<file path="config.mk">
export PLATFORM = asap7
export DESIGN_NAME = rr_grant_arbiter
export DESIGN_NICKNAME = d
export VERILOG_FILES = /design/src/rtl/rr_grant_arbiter.sv
export SDC_FILE = /design/constraint.sdc
export NUM_CORES = 1
export LEC_CHECK = 0
export BUFFER_PORTS_ARGS = -buffer_cell BUFx4_ASAP7_75t_R
export CORE_UTILIZATION = 59
export CORNER = TC
export CTS_CLUSTER_DIAMETER = 40
export CTS_CLUSTER_SIZE = 16
export DETAILED_ROUTE_END_ITERATION = 8
export GPL_TIMING_DRIVEN = 0
export PLACE_DENSITY = 0.86
export SYNTH_ARGS = -nofsm -noshare
export SYNTH_HDL_FRONTEND = slang
export SYNTH_SLANG_ARGS = --single-unit
</file>
<file path="constraint.sdc">
# times in ps, capacitances in fF
create_clock -name clk_i -period 1130 [get_ports clk_i]
set_input_delay 226 -clock clk_i [delete_from_list [all_inputs] [get_ports clk_i]]
set_output_delay 226 -clock clk_i [all_outputs]
set_load 2 [all_outputs]
</file>
<file path="src/rtl/rr_grant_arbiter.sv">
// rr_grant_arbiter: rotating-priority arbiter that holds a registered one-hot grant per owner.
// Latency: a request sampled at edge N is granted after edge N; a release hands over at that same edge.
// Backpressure: non-owners wait and never preempt; the owner keeps the grant until release or MAX_HOLD cycles.
module rr_grant_arbiter #(
  parameter int REQ_NUM  = 7,
  parameter int MAX_HOLD = 16
) (
  input  logic                       clk_i,
  input  logic                       arstn_i,
  input  logic [REQ_NUM-1:0]         req_i,
  output logic [REQ_NUM-1:0]         gnt_o,
  output logic                       gnt_val_o,
  output logic [$clog2(REQ_NUM)-1:0] gnt_id_o,
  output logic                       timeout_o
);

  localparam int IW = $clog2(REQ_NUM);
  localparam int CW = $clog2(MAX_HOLD + 1);

  typedef enum logic {IDLE, GRANT} state_t;

  state_t              state_q, state_d;
  logic [IW-1:0]       ptr_q, ptr_d;
  logic [CW-1:0]       cnt_q, cnt_d;
  logic [REQ_NUM-1:0]  gnt_q, gnt_d;
  logic                val_q, val_d;
  logic [IW-1:0]       id_q, id_d;
  logic                to_q, to_d;

  logic [REQ_NUM-1:0]  cand;
  logic [IW-1:0]       start;
  logic [IW-1:0]       nxt_ptr;
  logic                rel, tmo;
  logic                pick_vld;
  logic [IW-1:0]       pick_id;
  int                  idx;

  // Candidate set, search start and the rotating first-set search.
  // On a handover the current owner is masked out and the search starts just past it,
  // which is exactly where the pointer is being moved to at this edge.
  always_comb begin
    nxt_ptr = (id_q == IW'(REQ_NUM - 1)) ? '0 : id_q + 1'b1;
    rel     = ~req_i[id_q];
    tmo     = (cnt_q == CW'(MAX_HOLD));
    cand    = req_i;
    start   = ptr_q;
    if (state_q == GRANT) begin
      cand[id_q] = 1'b0;
      start      = nxt_ptr;
    end
    pick_vld = 1'b0;
    pick_id  = '0;
    idx      = 0;
    // Walk offsets from the far end so the nearest set bit at/after start wins.
    for (int k = REQ_NUM - 1; k >= 0; k--) begin
      idx = int'(start) + k;
      if (idx >= REQ_NUM) idx = idx - REQ_NUM;
      if (cand[idx[IW-1:0]]) begin
        pick_vld = 1'b1;
        pick_id  = idx[IW-1:0];
      end
    end
  end

  // Next-state and next-output logic; release takes precedence over timeout.
  always_comb begin
    state_d = state_q;
    ptr_d   = ptr_q;
    cnt_d   = cnt_q;
    gnt_d   = gnt_q;
    val_d   = val_q;
    id_d    = id_q;
    to_d    = 1'b0;
    case (state_q)
      IDLE: begin
        if (pick_vld) begin
          gnt_d          = '0;
          gnt_d[pick_id] = 1'b1;
          val_d          = 1'b1;
          id_d           = pick_id;
          cnt_d          = CW'(1);
          state_d        = GRANT;
        end
      end
      GRANT: begin
        if (rel || tmo) begin
          ptr_d = nxt_ptr;
          to_d  = ~rel;
          if (pick_vld) begin
            gnt_d          = '0;
            gnt_d[pick_id] = 1'b1;
            id_d           = pick_id;
            cnt_d          = CW'(1);
          end else begin
            gnt_d   = '0;
            val_d   = 1'b0;
            state_d = IDLE;
          end
        end else begin
          cnt_d = cnt_q + 1'b1;
        end
      end
      default: state_d = IDLE;
    endcase
  end

  // State and output registers, cleared immediately on reset assertion.
  always_ff @(posedge clk_i or negedge arstn_i) begin
    if (!arstn_i) begin
      state_q <= IDLE;
      ptr_q   <= '0;
      cnt_q   <= '0;
      gnt_q   <= '0;
      val_q   <= 1'b0;
      id_q    <= '0;
      to_q    <= 1'b0;
    end else begin
      state_q <= state_d;
      ptr_q   <= ptr_d;
      cnt_q   <= cnt_d;
      gnt_q   <= gnt_d;
      val_q   <= val_d;
      id_q    <= id_d;
      to_q    <= to_d;
    end
  end

  assign gnt_o     = gnt_q;
  assign gnt_val_o = val_q;
  assign gnt_id_o  = id_q;
  assign timeout_o = to_q;

endmodule

</file>
<file path="asap7_excerpts/config.mk">
# Excerpt of asap7/config.mk
# The design's config.mk overrides what is set with ?=.
export DONT_USE_CELLS          = *x1p*_ASAP7* *xp*_ASAP7*
export DONT_USE_CELLS          += SDF* ICG*
export PLACE_DENSITY ?= 0.60
export MIN_ROUTING_LAYER       ?= M2
export MIN_CLK_ROUTING_LAYER   ?= M4
export MAX_ROUTING_LAYER       ?= M7
</file>
<file path="asap7_excerpts/tech.lef">
# Excerpt of asap7/lef/asap7_tech_1x_201209.lef
LAYER M1
  TYPE ROUTING ;
  DIRECTION VERTICAL ;
  PITCH 0.036 ;
  WIDTH 0.018 ;
END M1
LAYER M2
  TYPE ROUTING ;
  DIRECTION HORIZONTAL ;
  WIDTH 0.018 ;
  PITCH 0.045 0.036 ;
END M2
LAYER M3
  TYPE ROUTING ;
  DIRECTION VERTICAL ;
  PITCH 0.036 ;
  WIDTH 0.018 ;
END M3
LAYER M4
  TYPE ROUTING ;
  DIRECTION HORIZONTAL ;
  PITCH 0.048 ;
  WIDTH 0.024 ;
END M4
LAYER M5
  TYPE ROUTING ;
  DIRECTION VERTICAL ;
  PITCH 0.048 ;
  WIDTH 0.024 ;
END M5
LAYER M6
  TYPE ROUTING ;
  DIRECTION HORIZONTAL ;
  PITCH 0.064 ;
  WIDTH 0.032 ;
END M6
LAYER M7
  TYPE ROUTING ;
  DIRECTION VERTICAL ;
  PITCH 0.064 ;
  WIDTH 0.032 ;
  TYPE ROUTING ;
  DIRECTION VERTICAL ;
END M7
# Excerpt of asap7/lef/asap7sc7p5t_28_R_1x_220121a.lef
SITE asap7sc7p5t
  CLASS CORE ;
  SIZE 0.054 BY 0.270 ;
END asap7sc7p5t
</file>
<file path="asap7_excerpts/setRC.tcl">
# Excerpt of asap7/setRC.tcl
# Resistance in kohm and capacitance in fF, per um of wire. Final timing uses extracted values instead.
set_layer_rc -layer M2 -resistance 4.62311E-02 -capacitance 1.84542E-01
set_layer_rc -layer M3 -resistance 3.63251E-02 -capacitance 1.53955E-01
set_layer_rc -layer M4 -resistance 2.03083E-02 -capacitance 1.89434E-01
set_layer_rc -layer M5 -resistance 1.93005E-02 -capacitance 1.71593E-01
set_layer_rc -layer M6 -resistance 1.18619E-02 -capacitance 1.76146E-01
set_layer_rc -layer M7 -resistance 1.25311E-02 -capacitance 1.47030E-01
set_wire_rc -signal -resistance 3.23151E-02 -capacitance 1.73323E-01
set_wire_rc -clock -resistance 5.13971E-02 -capacitance 1.44549E-01
</file>
<file path="asap7_excerpts/cells.lib">
/* Excerpt of the cell library that the flow read, with its values unchanged. Cells: for some kinds
   of gate, the type with the most instances after synthesis (run 1). It also covers part of the
   worst setup path after synthesis (run 1). Delay tables are given for some arcs of that path, cut
   to the rows and columns near its slews and loads. Of an arc's conditions, only those that set its
   delay on the path are kept. Units and nominal conditions, the same in each file, are given once.
   Everything else is left out. */
/* asap7/lib/NLDM/asap7sc7p5t_AO_RVT_TT_nldm_211120.lib.gz */
library (asap7sc7p5t_AO_RVT_TT_nldm_211120) {
  delay_model : table_lookup;
  capacitive_load_unit (1,ff);
  leakage_power_unit : "1pW";
  time_unit : "1ps";
  voltage_unit : "1V";
  nom_temperature : 25;
  nom_voltage : 0.7;
  operating_conditions (PVT_0P7V_25C) {
    process : 1;
    temperature : 25;
    voltage : 0.7;
  }
  lu_table_template (delay_template_7x7_x1) {
    variable_1 : input_net_transition;
    variable_2 : total_output_net_capacitance;
  }
  cell (AO21x1_ASAP7_75t_R) {
    area : 0.08748;
    leakage_power () {
      value : 121.333;
    }
    pin (Y) {
      direction : output;
      function : "(A1 * A2) + (B)";
      timing () {
        related_pin : "B";
        timing_sense : positive_unate;
        timing_type : combinational;
        when : "(!A1 * A2)";
        cell_fall (delay_template_7x7_x1) {
          index_1 ("10, 20");
          index_2 ("0.72, 1.44");
          values ( \
            "22.0584, 25.1099", \
            "24.6174, 27.6486" \
          );
        }
      }
    }
    pin (A1) {
      direction : input;
      capacitance : 0.556025;
      rise_capacitance : 0.556025;
      fall_capacitance : 0.547479;
    }
    pin (A2) {
      direction : input;
      capacitance : 0.57002;
      rise_capacitance : 0.57002;
      fall_capacitance : 0.56961;
    }
    pin (B) {
      direction : input;
      capacitance : 0.570737;
      rise_capacitance : 0.56451;
      fall_capacitance : 0.570737;
    }
  }
  cell (AO221x1_ASAP7_75t_R) {
    area : 0.1458;
    pin (Y) {
      direction : output;
      function : "(A1 * A2) + (B1 * B2) + (C)";
      timing () {
        related_pin : "C";
        timing_sense : positive_unate;
        timing_type : combinational;
        when : "(A1 * !A2 * B1 * !B2)";
        cell_fall (delay_template_7x7_x1) {
          index_1 ("10, 20");
          index_2 ("0.72, 1.44");
          values ( \
            "30.5744, 34.1732", \
            "33.0316, 36.6469" \
          );
        }
      }
    }
    pin (A1) {
      direction : input;
      capacitance : 0.47191;
      rise_capacitance : 0.464921;
      fall_capacitance : 0.47191;
    }
    pin (A2) {
      direction : input;
      capacitance : 0.437606;
      rise_capacitance : 0.435392;
      fall_capacitance : 0.437606;
    }
    pin (B1) {
      direction : input;
      capacitance : 0.517836;
      rise_capacitance : 0.517645;
      fall_capacitance : 0.517836;
    }
    pin (B2) {
      direction : input;
      capacitance : 0.484954;
      rise_capacitance : 0.484954;
      fall_capacitance : 0.479405;
    }
    pin (C) {
      direction : input;
      capacitance : 0.481658;
      rise_capacitance : 0.475252;
      fall_capacitance : 0.481658;
    }
  }
}
/* asap7/lib/NLDM/asap7sc7p5t_INVBUF_RVT_TT_nldm_220122.lib.gz */
library (asap7sc7p5t_INVBUF_RVT_TT_nldm_211120) {
  lu_table_template (delay_template_7x7_x1) {
    variable_1 : input_net_transition;
    variable_2 : total_output_net_capacitance;
  }
  cell (BUFx6f_ASAP7_75t_R) {
    area : 0.1458;
    pin (Y) {
      direction : output;
      function : "A";
      timing () {
        related_pin : "A";
        timing_sense : positive_unate;
        timing_type : combinational;
        cell_fall (delay_template_7x7_x1) {
          index_1 ("5, 10, 20");
          index_2 ("2.88, 5.76, 11.52");
          values ( \
            "15.8558, 18.1043, 21.8641", \
            "17.6858, 19.9362, 23.7036", \
            "21.2604, 23.4789, 27.2467" \
          );
        }
      }
    }
    pin (A) {
      direction : input;
      capacitance : 1.20287;
      rise_capacitance : 1.20169;
      fall_capacitance : 1.20287;
    }
  }
}
/* asap7/lib/NLDM/asap7sc7p5t_OA_RVT_TT_nldm_211120.lib.gz */
library (asap7sc7p5t_OA_RVT_TT_nldm_211120) {
  lu_table_template (delay_template_7x7_x1) {
    variable_1 : input_net_transition;
    variable_2 : total_output_net_capacitance;
  }
  cell (OA211x2_ASAP7_75t_R) {
    area : 0.11664;
    pin (Y) {
      direction : output;
      function : "(A1 * B * C) + (A2 * B * C)";
      timing () {
        related_pin : "B";
        timing_sense : positive_unate;
        timing_type : combinational;
        when : "(A1 * A2 * C)";
        cell_fall (delay_template_7x7_x1) {
          index_1 ("5, 10");
          index_2 ("1.44, 2.88");
          values ( \
            "35.09, 39.0991", \
            "36.8354, 40.8781" \
          );
        }
      }
    }
    pin (A1) {
      direction : input;
      capacitance : 0.488092;
      rise_capacitance : 0.483123;
      fall_capacitance : 0.488092;
    }
    pin (A2) {
      direction : input;
      capacitance : 0.516908;
      rise_capacitance : 0.516651;
      fall_capacitance : 0.516908;
    }
    pin (B) {
      direction : input;
      capacitance : 0.393812;
      rise_capacitance : 0.393812;
      fall_capacitance : 0.387549;
    }
    pin (C) {
      direction : input;
      capacitance : 0.404454;
      rise_capacitance : 0.404454;
      fall_capacitance : 0.395856;
    }
  }
  cell (OA21x2_ASAP7_75t_R) {
    area : 0.10206;
    leakage_power () {
      value : 177.822;
    }
    pin (Y) {
      direction : output;
      function : "(A1 * B) + (A2 * B)";
    }
    pin (A1) {
      direction : input;
      capacitance : 0.554684;
      rise_capacitance : 0.547145;
      fall_capacitance : 0.554684;
    }
    pin (A2) {
      direction : input;
      capacitance : 0.584891;
      rise_capacitance : 0.583924;
      fall_capacitance : 0.584891;
    }
    pin (B) {
      direction : input;
      capacitance : 0.572654;
      rise_capacitance : 0.572654;
      fall_capacitance : 0.565111;
    }
  }
  cell (OA22x2_ASAP7_75t_R) {
    area : 0.1458;
    pin (Y) {
      direction : output;
      function : "(A1 * B1) + (A1 * B2) + (A2 * B1) + (A2 * B2)";
      timing () {
        related_pin : "B2";
        timing_sense : positive_unate;
        timing_type : combinational;
        when : "(A1 * !A2 * !B1)";
        cell_fall (delay_template_7x7_x1) {
          index_1 ("10, 20, 40");
          index_2 ("1.44, 2.88");
          values ( \
            "27.5207, 31.2037", \
            "30.7048, 34.3799", \
            "37.0852, 40.7618" \
          );
        }
      }
    }
    pin (A1) {
      direction : input;
      capacitance : 0.547235;
      rise_capacitance : 0.540577;
      fall_capacitance : 0.547235;
    }
    pin (A2) {
      direction : input;
      capacitance : 0.585863;
      rise_capacitance : 0.585863;
      fall_capacitance : 0.585277;
    }
    pin (B1) {
      direction : input;
      capacitance : 0.500152;
      rise_capacitance : 0.500072;
      fall_capacitance : 0.500152;
    }
    pin (B2) {
      direction : input;
      capacitance : 0.554659;
      rise_capacitance : 0.554659;
      fall_capacitance : 0.547861;
    }
  }
}
/* asap7/lib/NLDM/asap7sc7p5t_SEQ_RVT_TT_nldm_220123.lib */
library (asap7sc7p5t_SEQ_RVT_TT_nldm_220123) {
  cell (DFFASRHQNx1_ASAP7_75t_R) {
    area : 0.37908;
    leakage_power () {
      value : 288.555;
    }
    pin (QN) {
      direction : output;
      function : "IQN";
    }
    pin (CLK) {
      direction : input;
      capacitance : 0.462899;
      rise_capacitance : 0.462899;
      fall_capacitance : 0.461096;
    }
    pin (D) {
      direction : input;
      capacitance : 0.561679;
      rise_capacitance : 0.561679;
      fall_capacitance : 0.558755;
    }
    pin (RESETN) {
      direction : input;
      capacitance : 0.73979;
      rise_capacitance : 0.73979;
      fall_capacitance : 0.737324;
    }
    pin (SETN) {
      direction : input;
      capacitance : 1.07945;
      rise_capacitance : 1.07724;
      fall_capacitance : 1.07945;
    }
    ff (IQN,IQNN) {
      clear : "!SETN";
      clocked_on : "CLK";
      next_state : "!D";
      preset : "!RESETN";
    }
  }
}
/* asap7/lib/NLDM/asap7sc7p5t_SIMPLE_RVT_TT_nldm_211120.lib.gz */
library (asap7sc7p5t_SIMPLE_RVT_TT_nldm_211120) {
  lu_table_template (delay_template_7x7_x1) {
    variable_1 : input_net_transition;
    variable_2 : total_output_net_capacitance;
  }
  cell (AND2x2_ASAP7_75t_R) {
    area : 0.08748;
    leakage_power () {
      value : 149.786;
    }
    pin (Y) {
      direction : output;
      function : "(A * B)";
      timing () {
        related_pin : "A";
        timing_sense : positive_unate;
        timing_type : combinational;
        cell_fall (delay_template_7x7_x1) {
          index_1 ("10, 20");
          index_2 ("1.44, 2.88, 5.76");
          values ( \
            "21.725, 24.9537, 30.1952", \
            "25.4196, 28.5315, 33.8085" \
          );
        }
      }
    }
    pin (A) {
      direction : input;
      capacitance : 0.483326;
      rise_capacitance : 0.483326;
      fall_capacitance : 0.470103;
    }
    pin (B) {
      direction : input;
      capacitance : 0.526322;
      rise_capacitance : 0.526025;
      fall_capacitance : 0.526322;
    }
  }
  cell (OR3x1_ASAP7_75t_R) {
    area : 0.08748;
    pin (Y) {
      direction : output;
      function : "(A) + (B) + (C)";
      timing () {
        related_pin : "A";
        timing_sense : positive_unate;
        timing_type : combinational;
        cell_fall (delay_template_7x7_x1) {
          index_1 ("5, 10, 20");
          index_2 ("0.72, 1.44");
          values ( \
            "25.7458, 29.3404", \
            "26.7856, 30.3813", \
            "29.6559, 33.2429" \
          );
        }
      }
    }
    pin (A) {
      direction : input;
      capacitance : 0.591509;
      rise_capacitance : 0.591509;
      fall_capacitance : 0.589412;
    }
    pin (B) {
      direction : input;
      capacitance : 0.553062;
      rise_capacitance : 0.541743;
      fall_capacitance : 0.553062;
    }
    pin (C) {
      direction : input;
      capacitance : 0.553348;
      rise_capacitance : 0.540973;
      fall_capacitance : 0.553348;
    }
  }
}
</file>
* The excerpt's cells in the synthesized netlist (run 1)
** Instances and area
- AO21x1 :: number 39, area of all instances 3.412 µm²
- OA21x2 :: number 26, area of all instances 2.654 µm²
- DFFASRHQNx1 :: number 21, area of all instances 7.961 µm²
- AND2x2 :: number 20, area of all instances 1.750 µm²
- OR3x1 :: number 15, area of all instances 1.312 µm²
- OA211x2 :: number 8, area of all instances 0.933 µm²
- AO221x1 :: number 7, area of all instances 1.021 µm²
- BUFx6f :: number 4, area of all instances 0.583 µm²
- OA22x2 :: number 2, area of all instances 0.292 µm²
- types not in the excerpt (29) :: number 169, area of all instances 17.438 µm²
- all cells :: number 311, area of all instances 37.354 µm²

* Worst setup path after synthesis (run 1), arc by arc
OpenSTA, ideal clock, no wires.
** Launch
- Path type :: input-to-reg
- Input arrival :: 226.0 ps
** Arc by arc
- OA31x2 :: arc B1->Y, transitions fall->fall, input slew 0.0 ps, load capacitance 2.48 fF, cell delay 27.9 ps
- AO21x1 :: arc B->Y, transitions fall->fall, input slew 16.9 ps, load capacitance 1.07 fF, cell delay 25.3 ps
- OA22x2 :: arc B2->Y, transitions fall->fall, input slew 13.0 ps, load capacitance 0.39 fF, cell delay 25.8 ps
- OA211x2 :: arc B->Y, transitions fall->fall, input slew 8.9 ps, load capacitance 0.48 fF, cell delay 33.8 ps
- AO221x1 :: arc C->Y, transitions fall->fall, input slew 12.3 ps, load capacitance 1.20 fF, cell delay 33.6 ps
- BUFx6f :: arc A->Y, transitions fall->fall, input slew 15.5 ps, load capacitance 4.69 fF, cell delay 21.1 ps
- OR3x1 :: arc A->Y, transitions fall->fall, input slew 10.1 ps, load capacitance 0.57 fF, cell delay 26.1 ps
- OR4x1 :: arc D->Y, transitions fall->fall, input slew 10.9 ps, load capacitance 1.20 fF, cell delay 40.6 ps
- BUFx6f :: arc A->Y, transitions fall->fall, input slew 17.5 ps, load capacitance 6.64 fF, cell delay 23.2 ps
- AO21x1 :: arc A2->Y, transitions fall->fall, input slew 12.3 ps, load capacitance 1.20 fF, cell delay 23.0 ps
- BUFx6f :: arc A->Y, transitions fall->fall, input slew 13.3 ps, load capacitance 7.27 fF, cell delay 22.1 ps
- AND2x2 :: arc A->Y, transitions fall->fall, input slew 13.0 ps, load capacitance 0.58 fF, cell delay 20.9 ps
- AO22x2 :: arc B2->Y, transitions fall->fall, input slew 7.8 ps, load capacitance 0.56 fF, cell delay 23.9 ps
** At the end point
- Data arrival time :: 573.1 ps
- Data required time :: 1121.6 ps
- Path slack :: 548.4 ps

==> results of run 1 <==
## critical path: stages
cell     delay (ps)
BUFx4            25
OA31x2           34
AO21x1           27
OA22x2           27
OA211x2          35
AO221x1          35
BUFx6f           22
OR3x1            27
OR4x1            42
BUFx6f           24
AO21x1           24
BUFx6f           23
AND2x2           22
AO22x2           24
## cell usage after synthesis, drive strengths merged, types with 4 or more instances
cell type and instances:
AO21 39, OA21 26, INV 22, BUF 21, DFFASRHQN 21, AND2 20
NAND2 17, OR2 17, OR3 15, AND3 14, NOR2 14, OAI21 11
AO22 8, AOI21 8, OA211 8, AO221 7, OR4 7, OA31 6
AND4 4, AO32 4
## cells by family (layout without fill, tap and decap cells)
group | count (synthesis) | in the layout | synth area share (%)
other | 1 | 21 | 0.117
DFF | 21 | 21 | 21.3
buffers and inverters | 43 | 67 | 8.35
AOI/OAI and AO/OA | 132 | 132 | 41.9
and+or+nand+nor | 111 | 111 | 27.0
xor gates and xnor gates | 3 | 3 | 1.29
## per-stage QoR
stage | utilization [%] | setup slack, ps | instance area [µm²]
floorplan | - | 548 | 38.2
global placement | 68.0 | 503 | 42.0
detailed placement | 68.0 | 502 | 42.0
CTS | 68.7 | 557 | 42.4
global route | 68.7 | 552 | 42.4
finish | 68.7 | 556 | 42.4
## per-layer routing
metal  GRT usage [%]  up-vias  wire length, µm
M7                 0        -                0
M6                 0        0                0
M5              1.16        0                8
M4              1.70       13               85
M3              20.1      211              400
M2              22.9     1646              267
M1                 -     1204                -
## registers in the layout, summed over array words and instances, names as in the netlist
| register | cells |
|---|---|
| gnt_val_o | 1 |
| ptr_q | 3 |
| timeout_o | 1 |
| gnt_id_o | 3 |
| cnt_q | 5 |
| gnt_o | 7 |
| state_q | 1 |
## area by class of cell
cell class	count	area [µm²]
tie cells	21	0.919
well taps	58	1.69
fillers	340	19.3
plain buffers	21	2.07
repair buffers	20	2.04
multi-input cells	246	26.2
inverters	22	1.05
flip-flops and latches	21	7.96
clock buffers	4	0.423
## cells in the final DEF (no fill, tap or decap), types with 11 or more instances in the layout
cell type / count
TIEHIx1: 21
BUFx4: 20
OA21x2: 26
AND2x2: 20
OAI21x1: 11
NOR2x1: 13
BUFx2: 15
AO21x1: 39
INVx1: 18
OR3x1: 15
AND3x1: 14
NAND2x1: 17
DFFASRHQNx1: 21
OR2x2: 17
## worst max-delay path by stage
stage          startpoint        to  cells past startpoint
3_3_place_gp     req_i[0]  gnt_o[2]                     14
6_report         req_i[0]  gnt_o[2]                     14
4_1_cts          req_i[0]  gnt_o[2]                     14
3_5_place_dp     req_i[0]  gnt_o[2]                     14
2_1_floorplan    req_i[0]  gnt_o[2]                     13
5_1_grt          req_i[0]  gnt_o[2]                     14
==> impl_metrics.prom, run 1 <==
# TYPE chip_impl_metric gauge
chip_impl_info{name="startpoint_class_of_the_critical_path",value="primary input"} 1
chip_impl_metric{name="wirelength",unit="µm"} 760
chip_impl_metric{name="setup.reg_to_reg.worst_slack",unit="ps"} 595
chip_impl_info{name="r2r_end",value="gnt_o[0]"} 1
chip_impl_metric{name="post-route-drc-count",unit=""} 0
chip_impl_metric{name="final_cell_count_no_fill",unit=""} 413
chip_impl_info{name="worstSetupEndpointType",value="register"} 1
chip_impl_metric{name="max_freq",unit="MHz"} 1740
chip_impl_metric{name="ys_seq_elements",unit=""} 21
chip_impl_metric{name="synth_area",unit="µm²"} 37.4
chip_impl_metric{name="num_rows",unit=""} 29
chip_impl_metric{name="antenna_left",unit=""} 0
chip_impl_metric{name="drt_first_pass_iters",unit=""} 4
chip_impl_info{name="timing.rr.start",value="state_q"} 1
chip_impl_info{name="min-delay-start",value="gnt_o[5]"} 1
chip_impl_metric{name="first_pass_grt_wire_length",unit="µm"} 1260
chip_impl_info{name="timing_worst_setup_path_type",value="in -> reg"} 1
chip_impl_info{name="worstHoldEndpoint",value="gnt_o[5]"} 1
chip_impl_metric{name="area_growth_from_synthesis_to_layout",unit="%"} 13.5
chip_impl_info{name="synth.area.top_cells",value="DFFASRHQNx1, AO21x1, OA21x2"} 1
chip_impl_info{name="synth_flop_cell",value="DFFASRHQNx1"} 1
chip_impl_metric{name="die_w",unit="µm"} 9.96
chip_impl_metric{name="detail_route.iter0.violations",unit=""} 123
chip_impl_metric{name="netlist.area_leader.share",unit="%"} 21.3
chip_impl_metric{name="fp.dieH",unit="µm"} 9.96
chip_impl_info{name="holdCritPathClass",value="reg -> reg"} 1
chip_impl_metric{name="ports_placed_on_the_boundary",unit=""} 21
chip_impl_info{name="grt_setup_unrepaired",value="no"} 1
chip_impl_info{name="run_status",value="complete, no violations"} 1
chip_impl_metric{name="clock_tree.htree_level_count",unit=""} 1
chip_impl_metric{name="grt-ovfl-total",unit=""} 0
chip_impl_metric{name="critPathArrivalTime",unit="ps"} 621
chip_impl_metric{name="post_cts_resize_count",unit=""} 0
chip_impl_metric{name="layout_min_cycle_time",unit="ps"} 574
chip_impl_info{name="clock-root-buffer",value="BUFx2"} 1
chip_impl_metric{name="syn_area_per_cell",unit="µm²"} 0.120
chip_impl_metric{name="core_area",unit="µm²"} 61.7
chip_impl_metric{name="worst-slew-pin-transition",unit="ps"} 67.6
chip_impl_metric{name="timing.max_slew.rel_slack",unit="%"} 78.9
chip_impl_metric{name="grt_pass1_vias",unit=""} 2725
chip_impl_metric{name="clk_transition_reported_paths",unit="ps"} 37
chip_impl_metric{name="yosys_warnings",unit=""} 1
chip_impl_metric{name="final_hold_viol_count",unit=""} 0
chip_impl_metric{name="synth_cell_types",unit=""} 38
chip_impl_metric{name="num_antenna_cells",unit=""} 0
chip_impl_metric{name="final.setup_skew",unit="ps"} 5.05
chip_impl_metric{name="die_area",unit="µm²"} 99.1
chip_impl_metric{name="synth_sequential_area_ratio",unit="%"} 21.3
chip_impl_metric{name="cp_required",unit="ps"} 1177
chip_impl_metric{name="cts.sinks",unit=""} 21
chip_impl_metric{name="fin_crit_sh",unit="%"} 50.8
chip_impl_info{name="tritoncts",value="built"} 1
chip_impl_info{name="post_synthesis_cell_type_with_the_largest_combined_area",value="DFFASRHQNx1"} 1
chip_impl_metric{name="syn-instance-count",unit=""} 311
chip_impl_metric{name="max-clock-path-buffers",unit=""} 2
chip_impl_metric{name="setup_violations",unit=""} 0
chip_impl_metric{name="crit_fanout",unit=""} 9
chip_impl_metric{name="asyncSetResetFlopFracSynth",unit="%"} 100
chip_impl_metric{name="drv_slew",unit=""} 0
chip_impl_metric{name="post_drt_wl_per_cell",unit="µm"} 1.84
chip_impl_metric{name="clk-insertion-delay-late",unit="ps"} 48
chip_impl_metric{name="gr_util_all_layers",unit="%"} 9.56
chip_impl_metric{name="total_half_perimeter_wirelength_after_legalization_and_detailed_placement",unit="µm"} 611
chip_impl_metric{name="initial_utilization",unit="%"} 60.5
chip_impl_metric{name="worstHoldPathCells",unit=""} 1
chip_impl_metric{name="largest_net_degree_at_the_start_of_global_routing",unit=""} 22
chip_impl_metric{name="max_capacitance_violation_count",unit=""} 0
chip_impl_metric{name="tns",unit="ps"} 0
chip_impl_metric{name="r2r.worst_path.cells",unit=""} 12
chip_impl_metric{name="cts_setup_buffers",unit=""} 0
chip_impl_metric{name="place.detailed.instances",unit=""} 409
chip_impl_metric{name="port_buffers",unit=""} 20
chip_impl_metric{name="ctsHoldBuffers",unit=""} 0
chip_impl_metric{name="vias",unit=""} 3074
chip_impl_metric{name="routed_via_density",unit=""} 7.44
chip_impl_metric{name="finalHoldWorstSlack",unit="ps"} 54.4
chip_impl_metric{name="place.gp.congestion",unit=""} 0.543
chip_impl_metric{name="finish.net_count",unit=""} 365
chip_impl_metric{name="final_layout_size_suffix_gt1_share",unit="%"} 38.6
chip_impl_metric{name="cts_made_buffers",unit=""} 3
Power of run 1 is left out: the tool's default activity adds up to more than one toggle a clock period on the data nets, which glitch-free logic cannot reach.
==> inputs of run 2 (changes only) <==
--- a/config.mk
+++ b/config.mk
@@ -5,6 +5,7 @@
 export SDC_FILE = /design/constraint.sdc
 export NUM_CORES = 1
 export LEC_CHECK = 0
+export ABC_AREA = 1
 export BUFFER_PORTS_ARGS = -buffer_cell BUFx4_ASAP7_75t_R
 export CORE_UTILIZATION = 59
 export CORNER = TC
==> constraint.sdc (replaced) <==
# times in ps, capacitances in fF
create_clock -name clk_i -period 560 [get_ports clk_i]
set_input_delay 112 -clock clk_i [delete_from_list [all_inputs] [get_ports clk_i]]
set_output_delay 112 -clock clk_i [all_outputs]
set_load 2 [all_outputs]
==> run 2 against run 1 <==
Sequential share of layout area down 3.4 points. Final cell count increased by 28%. Non-clock buffer count up 1. Global-route usage increased by 0.34 points.
==> impl_metrics.prom, run 2 <==
# TYPE chip_impl_metric gauge
chip_impl_metric{name="utilization",unit="%"} 68.6
chip_impl_info{name="synth.area.top_cells",value="DFFASRHQNx1, OAI21x1, AOI21x1"} 1
chip_impl_metric{name="max_capacitance_violation_count",unit=""} 0
chip_impl_metric{name="dpl_cell_area",unit="µm²"} 50.6
chip_impl_info{name="holdCritPathClass",value="reg -> reg"} 1
chip_impl_metric{name="fin_crit_sh",unit="%"} 96.8
chip_impl_metric{name="cts_setup_buffers",unit=""} 0
chip_impl_metric{name="num_rows",unit=""} 32
chip_impl_metric{name="layout_min_cycle_time",unit="ps"} 542
chip_impl_metric{name="cts.sinks",unit=""} 21
chip_impl_metric{name="preCtsSetupSlack",unit="ps"} 19.0
chip_impl_metric{name="fill_cells",unit=""} 422
chip_impl_metric{name="clk-insertion-delay-late",unit="ps"} 49
chip_impl_metric{name="ctsHoldBuffers",unit=""} 0
chip_impl_metric{name="yosys_warnings",unit=""} 1
chip_impl_info{name="startpoint_class_of_the_critical_path",value="register"} 1
chip_impl_metric{name="ys_seq_elements",unit=""} 21
chip_impl_metric{name="wirelength",unit="µm"} 882
chip_impl_metric{name="finish.net_count",unit=""} 474
chip_impl_metric{name="netlist.area_leader.share",unit="%"} 17.4
chip_impl_metric{name="total_half_perimeter_wirelength_after_legalization_and_detailed_placement",unit="µm"} 752
chip_impl_metric{name="crit_fanout",unit=""} 10
chip_impl_info{name="run_status",value="complete, no violations"} 1
chip_impl_info{name="tritoncts",value="built"} 1
chip_impl_metric{name="grt_pass1_vias",unit=""} 3222
chip_impl_metric{name="drv_slew",unit=""} 0
chip_impl_metric{name="final_cell_count_no_fill",unit=""} 528
chip_impl_info{name="mostFrequentLayoutCells",value="INVx1, OAI21x1, NOR2x1"} 1
chip_impl_info{name="post_synthesis_cell_type_with_the_largest_combined_area",value="DFFASRHQNx1"} 1
chip_impl_metric{name="place.detailed.instances",unit=""} 514
chip_impl_metric{name="area_growth_from_synthesis_to_layout",unit="%"} 13.3
chip_impl_metric{name="place.gp.congestion",unit=""} 0.578
chip_impl_metric{name="critPathArrivalTime",unit="ps"} 577
chip_impl_metric{name="gr_util_all_layers",unit="%"} 9.90
chip_impl_metric{name="worst-slew-pin-transition",unit="ps"} 97.5
chip_impl_metric{name="antenna_left",unit=""} 0
chip_impl_metric{name="port_buffers",unit=""} 20
chip_impl_metric{name="final_hold_viol_count",unit=""} 0
chip_impl_metric{name="clock_tree.htree_level_count",unit=""} 1
chip_impl_metric{name="vias",unit=""} 3493
chip_impl_metric{name="post-route-drc-count",unit=""} 0
chip_impl_metric{name="syn-instance-count",unit=""} 410
chip_impl_info{name="worstSetupEndpointType",value="register"} 1
chip_impl_metric{name="final.setup_skew",unit="ps"} 5.76
chip_impl_metric{name="detail_route.iter0.violations",unit=""} 53
chip_impl_metric{name="post-route-cell-area",unit="µm²"} 51.9
chip_impl_metric{name="syn_area_per_cell",unit="µm²"} 0.112
chip_impl_info{name="synth_most_common_cell",value="INVx1"} 1
chip_impl_metric{name="cts_made_buffers",unit=""} 3
chip_impl_info{name="clock-root-buffer",value="BUFx2"} 1
chip_impl_metric{name="final_critical_path_setup_slack",unit="ps"} 17.9
chip_impl_info{name="ys_top_cells_by_count",value="INVx1, OAI21x1, NOR2x1"} 1
chip_impl_metric{name="routed_via_density",unit=""} 6.62
chip_impl_metric{name="synth_cell_types",unit=""} 32
chip_impl_metric{name="fp.dieH",unit="µm"} 10.8
chip_impl_metric{name="synth_sequential_area_ratio",unit="%"} 17.4
chip_impl_metric{name="largest_net_degree_at_the_start_of_global_routing",unit=""} 22
chip_impl_metric{name="initial_utilization",unit="%"} 60.6
chip_impl_metric{name="core_area",unit="µm²"} 75.6
chip_impl_metric{name="final_layout_size_suffix_gt1_share",unit="%"} 20.9
chip_impl_metric{name="setup_violations",unit=""} 0
chip_impl_info{name="timing_worst_setup_path_type",value="reg -> reg"} 1
chip_impl_metric{name="grt-ovfl-total",unit=""} 0
chip_impl_metric{name="die_area",unit="µm²"} 117
chip_impl_metric{name="max-clock-path-buffers",unit=""} 2
chip_impl_metric{name="max_freq",unit="MHz"} 1840
chip_impl_metric{name="cp_required",unit="ps"} 595
chip_impl_metric{name="num_antenna_cells",unit=""} 0
chip_impl_metric{name="drt_first_pass_iters",unit=""} 4
chip_impl_metric{name="die_w",unit="µm"} 10.8
chip_impl_info{name="synth_flop_cell",value="DFFASRHQNx1"} 1
chip_impl_metric{name="asyncSetResetFlopFracSynth",unit="%"} 100
chip_impl_metric{name="largest_register_ff_count",unit=""} 7
chip_impl_metric{name="clk_transition_reported_paths",unit="ps"} 39
chip_impl_metric{name="post_cts_resize_count",unit=""} 0
chip_impl_metric{name="first_pass_grt_wire_length",unit="µm"} 1480
chip_impl_metric{name="post_drt_wl_per_cell",unit="µm"} 1.67
chip_impl_metric{name="synth_area",unit="µm²"} 45.8
chip_impl_info{name="most_common_library_cell_in_the_layout_ignoring_fill_and_taps",value="INVx1"} 1
chip_impl_metric{name="ports_placed_on_the_boundary",unit=""} 21
chip_impl_metric{name="timing.max_slew.rel_slack",unit="%"} 69.5
[run 2: final timing paths]
check	end	cells after the start	slack [ps]	from
hold reg to reg	ptr_q[0]	1	56	ptr_q[0]
setup / recovery	gnt_o[4]	19	18	gnt_id_o[0]
max in group asynchronous	ptr_q[1]	1	475	arstn_i
min in group asynchronous	cnt_q[0]	1	63	arstn_i
hold / removal	ptr_q[0]	1	56	ptr_q[0]
setup reg to reg	gnt_o[4]	19	18	gnt_id_o[0]
[run 2: cells by family after synthesis]
logic type	after synthesis	synth area share [%]
xor gates and xnor gates	6	2.10
buffers and inverters	88	11.6
AOI/OAI and AO/OA	136	33.9
and+or+nand+nor	158	34.9
other	1	0.0955
DFF	21	17.4
[run 2: critical path, cell delays in order (launching register included)]
cell and delay, ps:
DFFASRHQNx1 73, BUFx12f 26, INVx8 13, NOR2x2 17, AOI21x1 19, BUFx12f 25
INVx6 14, OAI21x1 39, NAND2x2 37, AOI21x1 28, AOI21x1 31, NOR2x2 17
NOR2x2 27, NAND2x2 18, INVx2 11, NAND2x1 13, OAI21x1 22, INVx1 30
OR3x1 39, OAI21x1 10
[run 2: layer usage]
layer  vias to the layer above  GRT usage, %  part of all wire [%]  wire, µm
M1                        1403             -                     -         -
M2                        1880          23.2                    36       319
M3                         193          21.5                    54       474
M4                          17          1.64                   8.8        78
M5                           0          1.19                   1.1        10
M6                           0             0                     0         0
M7                           -             0                     0         0
[run 2: per-stage QoR]
stage / TNS (ps) / hold WS [ps]
floorplan: 0 / 56.1
global placement: 0 / 57.9
detailed placement: 0 / 58.7
CTS: 0 / 56.3
global route: -0.389 / 57.4
finish: 0 / 56.4
[run 2: layout make-up]
| cell class | count | area, µm² | area share, % |
|---|---|---|---|
| well taps | 64 | 1.87 | 3.60 |
| plain buffers | 12 | 1.63 | 3.15 |
| inverters | 76 | 3.67 | 7.08 |
| multi-input cells | 300 | 32.5 | 62.6 |
| tie cells | 21 | 0.919 | 1.77 |
| repair buffers | 30 | 2.92 | 5.62 |
| clock buffers | 4 | 0.423 | 0.815 |
| flip-flops and latches | 21 | 7.96 | 15.4 |
Power of run 2 is left out for the same reason.
==> inputs of run 3 (changes only) <==
--- a/config.mk
+++ b/config.mk
@@ -7,8 +7,10 @@
 export LEC_CHECK = 0
 export ABC_AREA = 1
 export BUFFER_PORTS_ARGS = -buffer_cell BUFx4_ASAP7_75t_R
+export CORE_MARGIN = 3
 export CORE_UTILIZATION = 59
 export CORNER = TC
+export CTS_BUF_LIST = BUFx8_ASAP7_75t_R
 export CTS_CLUSTER_DIAMETER = 40
 export CTS_CLUSTER_SIZE = 16
 export DETAILED_ROUTE_END_ITERATION = 8
==> run 3 against run 2 <==
Register-to-register slack improved by 6 ps. First-iteration DRC count decreased by 13%. Core utilization increased by 2.0 points. Final cell count decreased by 1.1%. Die area increased by 88%. Fmax increased by 1.2%. Hold slack improved by 2.7 ps. Global-route usage decreased by 4.8 points. Largest cell class unchanged.
==> impl_metrics.prom, run 3 (synthesized netlist as in run 2, its figures left out) <==
# TYPE chip_impl_metric gauge
chip_impl_info{name="run_status",value="complete, no violations"} 1
chip_impl_metric{name="post_drt_wl_per_cell",unit="µm"} 1.72
chip_impl_metric{name="grt_pass1_vias",unit=""} 3203
chip_impl_metric{name="r2r.worst_path.cells",unit=""} 20
chip_impl_metric{name="die_area",unit="µm²"} 219
chip_impl_info{name="startpoint_class_of_the_critical_path",value="register"} 1
chip_impl_info{name="worstSetupEndpointType",value="register"} 1
chip_impl_metric{name="preCtsSetupSlack",unit="ps"} 17.3
chip_impl_metric{name="largest_net_degree_at_the_start_of_global_routing",unit=""} 22
chip_impl_metric{name="core_area",unit="µm²"} 73.2
chip_impl_info{name="cpMaxStageDelayCell",value="DFFASRHQNx1"} 1
chip_impl_info{name="clock-root-buffer",value="BUFx8"} 1
chip_impl_info{name="grt_setup_unrepaired",value="no"} 1
chip_impl_metric{name="max_capacitance_violation_count",unit=""} 0
chip_impl_metric{name="num_rows",unit=""} 31
chip_impl_metric{name="drt_first_pass_iters",unit=""} 2
chip_impl_info{name="r2r_end",value="gnt_o[1]"} 1
chip_impl_metric{name="crit_fanout",unit=""} 10
chip_impl_metric{name="setup.reg_to_reg.worst_slack",unit="ps"} 24
chip_impl_info{name="timing_worst_setup_path_type",value="reg -> reg"} 1
chip_impl_metric{name="layout_min_cycle_time",unit="ps"} 536
chip_impl_metric{name="place.gp.congestion",unit=""} 0.564
chip_impl_metric{name="final.setup_skew",unit="ps"} 1.97
chip_impl_metric{name="final_critical_path_setup_slack",unit="ps"} 24.1
chip_impl_metric{name="initial_utilization",unit="%"} 62.5
chip_impl_metric{name="final_hold_viol_count",unit=""} 0
chip_impl_metric{name="cts_made_buffers",unit=""} 3
chip_impl_metric{name="ctsHoldBuffers",unit=""} 0
chip_impl_metric{name="post-route-drc-count",unit=""} 0
chip_impl_info{name="setup.worst_path.end",value="gnt_o[1]"} 1
chip_impl_info{name="tritoncts",value="built"} 1
chip_impl_info{name="startpoint",value="gnt_id_o[0]"} 1
chip_impl_info{name="crit_path_cell_trace",value="BUFx12f, INVx8, NOR2x2, AOI21x1, BUFx12f, INVx6, OAI21x1, BUFx6f, NAND2x2, AND2x2, OA21x2, NOR2x2, NOR2x2, NAND2x2, INVx2, NAND2x1, OAI21x1, INVx1, OR3x1, OAI21x1"} 1
chip_impl_metric{name="num_antenna_cells",unit=""} 0
chip_impl_metric{name="cp_required",unit="ps"} 588
chip_impl_metric{name="vias",unit=""} 3393
chip_impl_metric{name="antenna_left",unit=""} 0
chip_impl_metric{name="grt-ovfl-total",unit=""} 0
chip_impl_metric{name="die_w",unit="µm"} 14.8
chip_impl_metric{name="timing.max_slew.rel_slack",unit="%"} 68.5
chip_impl_metric{name="ports_placed_on_the_boundary",unit=""} 21
chip_impl_metric{name="gr_util_all_layers",unit="%"} 5.12
chip_impl_metric{name="clock_tree.htree_level_count",unit=""} 1
chip_impl_metric{name="clk_transition_reported_paths",unit="ps"} 16
chip_impl_metric{name="post_cts_resize_count",unit=""} 0
chip_impl_metric{name="cts.sinks",unit=""} 21
chip_impl_metric{name="critPathArrivalTime",unit="ps"} 564
chip_impl_metric{name="area_growth_from_synthesis_to_layout",unit="%"} 12.9
chip_impl_metric{name="port_buffers",unit=""} 20
chip_impl_metric{name="tns",unit="ps"} 0
chip_impl_info{name="holdCritPathClass",value="reg -> reg"} 1
chip_impl_metric{name="cts_setup_buffers",unit=""} 0
chip_impl_metric{name="worst-slew-pin-transition",unit="ps"} 101
chip_impl_metric{name="drv_slew",unit=""} 0
chip_impl_info{name="timing.rr.start",value="gnt_id_o[0]"} 1
chip_impl_metric{name="finish.net_count",unit=""} 470
chip_impl_metric{name="routed_via_density",unit=""} 6.50
chip_impl_metric{name="total_half_perimeter_wirelength_after_legalization_and_detailed_placement",unit="µm"} 773
chip_impl_metric{name="clk-insertion-delay-late",unit="ps"} 45
chip_impl_metric{name="fp.dieH",unit="µm"} 14.8
chip_impl_metric{name="fin_crit_sh",unit="%"} 95.7
chip_impl_metric{name="first_pass_grt_wire_length",unit="µm"} 1490
chip_impl_metric{name="detail_route.iter0.violations",unit=""} 46
chip_impl_metric{name="largest_register_ff_count",unit=""} 7
chip_impl_metric{name="maximum_single_stage_delay_on_the_critical_path",unit="ps"} 66
chip_impl_metric{name="final_layout_size_suffix_gt1_share",unit="%"} 20.2
chip_impl_metric{name="setup_violations",unit=""} 0
chip_impl_info{name="mostFrequentLayoutCells",value="INVx1, OAI21x1, NOR2x1"} 1
chip_impl_info{name="most_common_library_cell_in_the_layout_ignoring_fill_and_taps",value="INVx1"} 1
chip_impl_metric{name="wirelength",unit="µm"} 897
chip_impl_metric{name="max_freq",unit="MHz"} 1870
chip_impl_metric{name="max-clock-path-buffers",unit=""} 2
## run 3: cell types whose count changed in the layout (fill, tap and decap cells not counted)
cell | before | now
BUFx3 | 10 | 5
BUFx2 | 9 | 6
BUFx8 | 0 | 3
BUFx10 | 1 | 0
BUFx6f | 2 | 3
INVx2 | 5 | 6
## run 3: cell type report
cell class	count	area [µm²]
multi-input cells	300	32.5
plain buffers	12	1.63
inverters	76	3.67
flip-flops and latches	21	7.96
clock buffers	3	0.525
tie cells	21	0.919
fillers	393	21.5
well taps	62	1.81
repair buffers	26	2.62
clock inverters	1	0.0583
## run 3: worst min path at each step
| stage | from | end | slack (ps) | cells past startpoint |
|---|---|---|---|---|
| floorplan | gnt_o[6] | gnt_o[6] | 56 | 1 |
| global placement | gnt_o[6] | gnt_o[6] | 59 | 1 |
| detailed placement | gnt_o[6] | gnt_o[6] | 59 | 1 |
| CTS | gnt_o[6] | gnt_o[6] | 59 | 1 |
| global route | gnt_o[6] | gnt_o[6] | 62 | 1 |
| finish | gnt_o[6] | gnt_o[6] | 59 | 1 |
## run 3: stage by stage
step / hold slack [ps] / util (%) / cell area [µm²] / cells
global placement: 59.1 / 69.0 / 50.5 / 512
detailed placement: 59.1 / 69.0 / 50.5 / 512
global route: 61.7 / 70.6 / 51.7 / 522
floorplan: 56.1 / - / 46.7 / 430
finish: 59.1 / 70.6 / 51.7 / 522
CTS: 59.0 / 69.8 / 51.1 / 516
## run 3: critical path, delay by kind of cell (launching register included)
family	cells	cell delay, ps
buf+inv	7	145
flops	1	66
simple gates	8	202
compound gates	5	88
## run 3: layer usage
layer	part of all wire (%)	wire, µm	GRT usage [%]
M2	38	339	11.8
M3	51	457	10.4
M4	10	90	1.47
M5	1.2	11	0.814
M6	0	0	0
M7	0	0	0
Power of run 3 is left out for the same reason.
